## src/rtl/mp_pkg.sv

```systemverilog
// Definitions shared by the bytecode loader, the microprocessor and the ALU.
package mp_pkg;
  localparam int         DEPTH   = 256;
  localparam logic [7:0] HALT_OP = 8'hFF;

  typedef enum logic [1:0] {
    IDLE  = 2'd0,
    LOAD  = 2'd1,
    READY = 2'd2,
    ERR   = 2'd3
  } ld_state_t;
endpackage

```

## src/rtl/prog_ram.sv

```systemverilog
// Program storage: one write port and one registered read port, write-first on an address match.
module prog_ram #(
  parameter int DEPTH = 256,
  parameter int AW    = 8
) (
  input  logic          clk,
  input  logic          we,
  input  logic [AW-1:0] waddr,
  input  logic [7:0]    wdata,
  input  logic          re,
  input  logic [AW-1:0] raddr,
  output logic [7:0]    rd_data
);
  logic [7:0] mem [DEPTH];

  // Read data only advances on a read so the last fetched byte stays on the output.
  always_ff @(posedge clk) begin
    if (we) mem[waddr] <= wdata;
    if (re) rd_data <= (we && (waddr == raddr)) ? wdata : mem[raddr];
  end
endmodule

```

## src/rtl/bytecode_loader.sv

```systemverilog
// Streams a bytecode program into program RAM and serves processor fetches with one-cycle latency.
module bytecode_loader #(
  parameter int         DEPTH   = mp_pkg::DEPTH,
  parameter logic [7:0] HALT_OP = mp_pkg::HALT_OP
) (
  input  logic       clk,
  input  logic       rst_n,
  input  logic       in_valid,
  input  logic [7:0] in_data,
  input  logic       in_last,
  output logic       in_ready,
  input  logic       clear,
  input  logic       fetch_req,
  input  logic [7:0] fetch_addr,
  output logic [7:0] fetch_data,
  output logic       fetch_valid,
  output logic [8:0] prog_len,
  output logic       loaded,
  output logic       overflow
);
  localparam int AW = $clog2(DEPTH);

  mp_pkg::ld_state_t state;
  logic [AW-1:0]     wr_ptr;
  logic              xfer;
  logic [8:0]        len_eff;
  logic              in_range_q;
  logic [7:0]        ram_rd;

  assign xfer = in_valid & in_ready & ~clear;
  // Length including a byte written this cycle, so a same-address fetch sees the new byte.
  assign len_eff = prog_len + {8'd0, xfer};

  prog_ram #(.DEPTH(DEPTH), .AW(AW)) u_ram (
    .clk     (clk),
    .we      (xfer),
    .waddr   (wr_ptr),
    .wdata   (in_data),
    .re      (fetch_req),
    .raddr   (fetch_addr[AW-1:0]),
    .rd_data (ram_rd)
  );

  always_ff @(posedge clk or negedge rst_n) begin
    if (!rst_n) begin
      state    <= mp_pkg::IDLE;
      wr_ptr   <= '0;
      prog_len <= '0;
      loaded   <= 1'b0;
      overflow <= 1'b0;
      in_ready <= 1'b1;
    end else if (clear) begin
      state    <= mp_pkg::IDLE;
      wr_ptr   <= '0;
      prog_len <= '0;
      loaded   <= 1'b0;
      overflow <= 1'b0;
      in_ready <= 1'b1;
    end else if (xfer) begin
      wr_ptr   <= wr_ptr + 1'b1;
      prog_len <= prog_len + 9'd1;
      if (in_last) begin
        state    <= mp_pkg::READY;
        loaded   <= 1'b1;
        in_ready <= 1'b0;
      end else if (wr_ptr == AW'(DEPTH - 1)) begin
        state    <= mp_pkg::ERR;
        overflow <= 1'b1;
        in_ready <= 1'b0;
      end else begin
        state <= mp_pkg::LOAD;
      end
    end
  end

  always_ff @(posedge clk or negedge rst_n) begin
    if (!rst_n) begin
      fetch_valid <= 1'b0;
      in_range_q  <= 1'b0;
    end else begin
      fetch_valid <= fetch_req;
      if (fetch_req) in_range_q <= ({1'b0, fetch_addr} < len_eff);
    end
  end

  // Out-of-range lines read as halt, masking stale RAM contents.
  assign fetch_data = in_range_q ? ram_rd : HALT_OP;
endmodule

```

## config.mk

```make
export PLATFORM = asap7
export DESIGN_NAME = bytecode_loader
export DESIGN_NICKNAME = d
export VERILOG_FILES = /design/src/rtl/mp_pkg.sv /design/src/rtl/prog_ram.sv /design/src/rtl/bytecode_loader.sv
export SDC_FILE = /design/constraint.sdc
export NUM_CORES = 2
export LEC_CHECK = 0
export BUFFER_PORTS_ARGS = -buffer_cell BUFx2_ASAP7_75t_R
export CORE_MARGIN = 1
export CORE_UTILIZATION = 45
export CORNER = TC
export CTS_CLUSTER_DIAMETER = 10
export CTS_CLUSTER_SIZE = 40
export DETAILED_ROUTE_END_ITERATION = 8
export PLACE_DENSITY = 0.59
export SETUP_SLACK_MARGIN = 30.0
export SLEW_MARGIN = 20
export SYNTH_ARGS = -nofsm -noshare
export SYNTH_HDL_FRONTEND = slang
export SYNTH_SLANG_ARGS = --single-unit
```

## constraint.sdc

```tcl
# times in ps, capacitances in fF
create_clock -name clk -period 497 [get_ports clk]
set_input_delay 24.85 -clock clk [delete_from_list [all_inputs] [get_ports clk]]
set_output_delay 24.85 -clock clk [all_outputs]
set_load 2 [all_outputs]
```

==> metrics.md <==
| Metric | Value |
|---|---|
| Main combinational cell family by area after synthesis | `compound AO/OA/AOI/OAI gates` |
| DRC errors left | `0` |
| Switching Share | `0.251` |
| Worst setup EP type | `flip-flop` |
| HP Class | `in -> reg` |
| VDD IR max | `3950 uV` |
| Power consumption | `10.6 mW` |
| Worst Path Buf+Inv | `2` |
| Flop2flop setup slack | `42 ps` |
| Slowest CP cell | `AND4x1` |
| Top cell type's share of synthesized area | `0.426` |
| CTS H-Tree Depth | `3` |
| RD Place Congestion | `0.585` |
| Yosys warns | `1` |
| Hold WS | `19.0 ps` |
| Crit Path Max Fanout | `32` |
| M4 Wirelength | `3990 um` |
| Synthesized area | `1410 sq um` |
| #FFs+latches synth | `2,078` |
| Synth top area cells | `DFFHQNx1 (43%), AO21x1 (16%), NOR2x1 (12%), AND2x2 (4.2%), BUFx2 (4.0%)` |
| Final min period | `455 ps` |
| Floorplan core area | `3110 sq um` |
| Max Freq | `2200 MHz` |
| Fraction of registers with async set/reset | `0.0106` |
| Drt total wl | `37,700 um` |
| RSZ-0062 raised after global routing | `false` |
| Reg-to-reg endpoint | `u_ram.mem[110][2]$_DFFE_PP_` |
| First-pass GRT wire length | `53,300 um` |
| Reg power frac | `0.471` |
| Pint | `7.96 mW` |
| # IOs | `43` |
| R2r startpoint | `in_ready$_DFFE_PN1P_` |
| Pre-CTS setup slack | `29.3 ps` |
| Area Growth Syn to Fin | `4.48%` |
| CTS tree | `built` |
| CTS Buf Count | `119` |
| Initial core utilization | `0.453` |
| Max layer used | `M5` |
| Layout cell share with drive strength beyond 1 | `0.249` |
| CP required | `611 ps` |
| Least-Margin Pin Slew | `271 ps` |
| Complex-gate fraction of the synthesized area | `0.276` |
| Vias in the first global route | `81,424` |
| DP Wirelength | `23,300 um` |
| Synthesized area per cell | `0.132 sq um` |
| R2r worst-path depth | `7` |
| Avg Vias per Cell | `8.85` |
| Final Slew Violations | `0` |
| Critical Path AT | `569 ps` |
| Clk Latency, worst-skew pair | `133 ps` |
| Startpoint class of the critical path | `flip-flop` |
| CP Cell Sequence | `INVx2, AND3x4, AND4x1, BUFx6f, AND2x2, NOR2x1, AO21x1` |
| CP top delay family | `simple AND/OR/NAND/NOR gates` |
| Hold Path Stages | `6` |
| Hold Buf Count CTS | `79` |
| Min-delay src | `in_data[0]` |
| Xor/xnor share of the synthesized area | `0.00148` |
| Slowest stage delay, CP | `96 ps` |
| M3 wire len | `17,700 um` |
| Largest net degree at the start of global routing | `92` |
| M2 wire length | `15,200 um` |
| Ant diodes | `0` |
| DR pass1 iterations | `6` |
| Post-layout util | `0.473` |
| Finished Cell Area | `1470 sq um` |
| Fill count | `14,554` |
| Final worst slack | `42.3 ps` |
| Comb power frac | `0.075` |
| # port buffers | `42` |
| Die span in x | `57.9 um` |
| Sequential cell area fraction in the yosys report | `0.432` |
| DR vias | `96,424` |
| Sw Pwr | `2.67 mW` |
| Top_reg_cell synth | `DFFHQNx1` |
| GRT Resource Usage Total | `0.129` |
| Worst rel slew slack | `0.153` |
| Final std cells w/o fill | `10,898` |
| Placed standard-cell area | `1390 sq um` |
| Inst Count DP | `10,598` |
| Cells after Synth | `10,631` |
| Final Hold Viols | `0` |
| Detail Route Antenna Nets | `0` |
| Row count | `206` |
| Leakage | `1410 nW` |
| WHS Endpoint | `u_ram.mem[21][0]$_DFFE_PP_` |
| Fin nets | `10,204` |
| Clock share of power | `0.454` |
| CTS clk-pin slew, worst paths | `29 ps` |
| Gr ovfl total | `0` |
| Die H | `57.9 um` |
| DR iter-0 viols | `2,167` |
| Power per cell area | `7230 nW/um^2` |
| Post-synthesis simple-gate area fraction | `0.233` |
| Final Cycle Share | `0.915` |
| Area leader, netlist | `DFFHQNx1` |
| Full die area | `3360 sq um` |
| Clock buffer depth | `4` |
| Drt wl/cell | `3.45 um` |
| Final setup violation count | `0` |
| Setup TNS Final | `0 ps` |
| Yosys cell types | `42` |
| Status | `completed` |
| Adder-cell share of the synthesized area | `0.000186` |
| Post-CTS setup buffer count | `0` |
| Clock Sink Count | `2,078` |
| Setup CP Type | `reg -> reg` |
| Root Driver | `BUFx16f` |
| Post-Route Skew | `19.1 ps` |
| Max Cap Violations | `0` |
-- area by class of cell --
type,count,area (sq um),area share
repair buffers,376,40.0,0.0272
flip-flops and latches,2078,608,0.413
clock buffers,140,54.9,0.0373
well taps,620,18.1,0.0123
tie cells,22,0.962,0.000654
clock inverters,77,22.7,0.0154
inverters,170,7.74,0.00526
multi-input cells,7415,718,0.488
-- cells by family (layout without fill, tap and decap cells) --
kind of cell    count (synthesis)  count (layout)
simple gates                 3647            3647
compound gates               3753            3753
buf+inv                      1137             763
xor+xnor                       13              13
other cells                     1              22
fa+ha+maj                       2               2
flops                        2078            2078
-- sequential cells by signal, indices dropped and copies added (netlist names) --
name / flops
u_ram.mem: 2048
prog_len: 9
u_ram.rd_data: 8
wr_ptr: 8
fetch_valid: 1
in_range_q: 1
in_ready: 1
loaded: 1
overflow: 1
-- worst max path at each step --
stage                       startpoint                     endpoint  cells after the start  slack, ps
2_1_floorplan  prog_len[2]$_DFFE_PN0P_       in_range_q$_DFFE_PN0P_                      9        143
3_3_place_gp             fetch_addr[0]   u_ram.rd_data[3]$_DFFE_PP_                     10         34
3_5_place_dp             fetch_addr[0]   u_ram.rd_data[3]$_DFFE_PP_                     10         29
4_1_cts           in_ready$_DFFE_PN1P_   u_ram.mem[31][4]$_DFFE_PP_                      7         60
5_1_grt           in_ready$_DFFE_PN1P_   u_ram.mem[31][6]$_DFFE_PP_                      7         44
6_report          in_ready$_DFFE_PN1P_  u_ram.mem[110][2]$_DFFE_PP_                      7         42
-- placed cells by master, fill, tap and decap left out, types with 163 or more instances in the layout --
master       n
OR2x2      356
NAND2x1    436
NOR2x1    1914
DFFHQNx1  2056
INVx1      163
OAI21x1    172
OA21x2     234
AND2x2     668
AO21x1    2509
OA211x2    370
-- power by group through the flow --
stage / logic, mW / registers [mW] / clock network [mW]
after floorplan: 0.612 / 5.18 / 0
after global placement: 0.772 / 5.19 / 0
after detailed placement: 0.772 / 5.19 / 0
after global routing: 0.825 / 5.00 / 4.99
after CTS: 0.789 / 5.01 / 4.85
final: 0.798 / 5.01 / 4.83
-- cells in the mapped netlist, types with 2 or more instances --
master	instances
NOR2x1	1914
BUFx2	768
BUFx6f	3
OR4x1	23
AO221x1	70
OA33x2	57
DFFASRHQNx1	22
OA21x2	234
NAND2x1	436
OR3x1	47
AND2x4	106
DFFHQNx1	2056
OAI21x1	172
OAI22x1	13
XNOR2x2	13
OA31x2	11
AOI22x1	5
OA211x2	370
NOR3x1	2
AOI21x1	10
AND2x2	668
AND5x2	2
AND5x1	16
MAJx2	2
AND3x1	42
OR2x2	356
BUFx3	188
AO32x1	7
OA221x2	104
AO33x2	31
OR5x1	7
AND4x1	26
AOI211x1	151
OA22x2	8
INVx1	165
INVx2	5
BUFx4f	8
AO21x1	2509
-- layer usage --
metal  vias up  global-route usage
M3        5876               0.258
M7           -                   0
M6           0                   0
M1       35134                   -
M2       55019               0.323
M5           0              0.0178
M4         395              0.0315
-- worst min-delay path: cells and delay by family --
| family | cells | cell delay, ps |
|---|---|---|
| buffers and inverters | 5 | 106 |
| AOI/OAI and AO/OA | 1 | 27 |
Power figures use the tool's default switching activity.
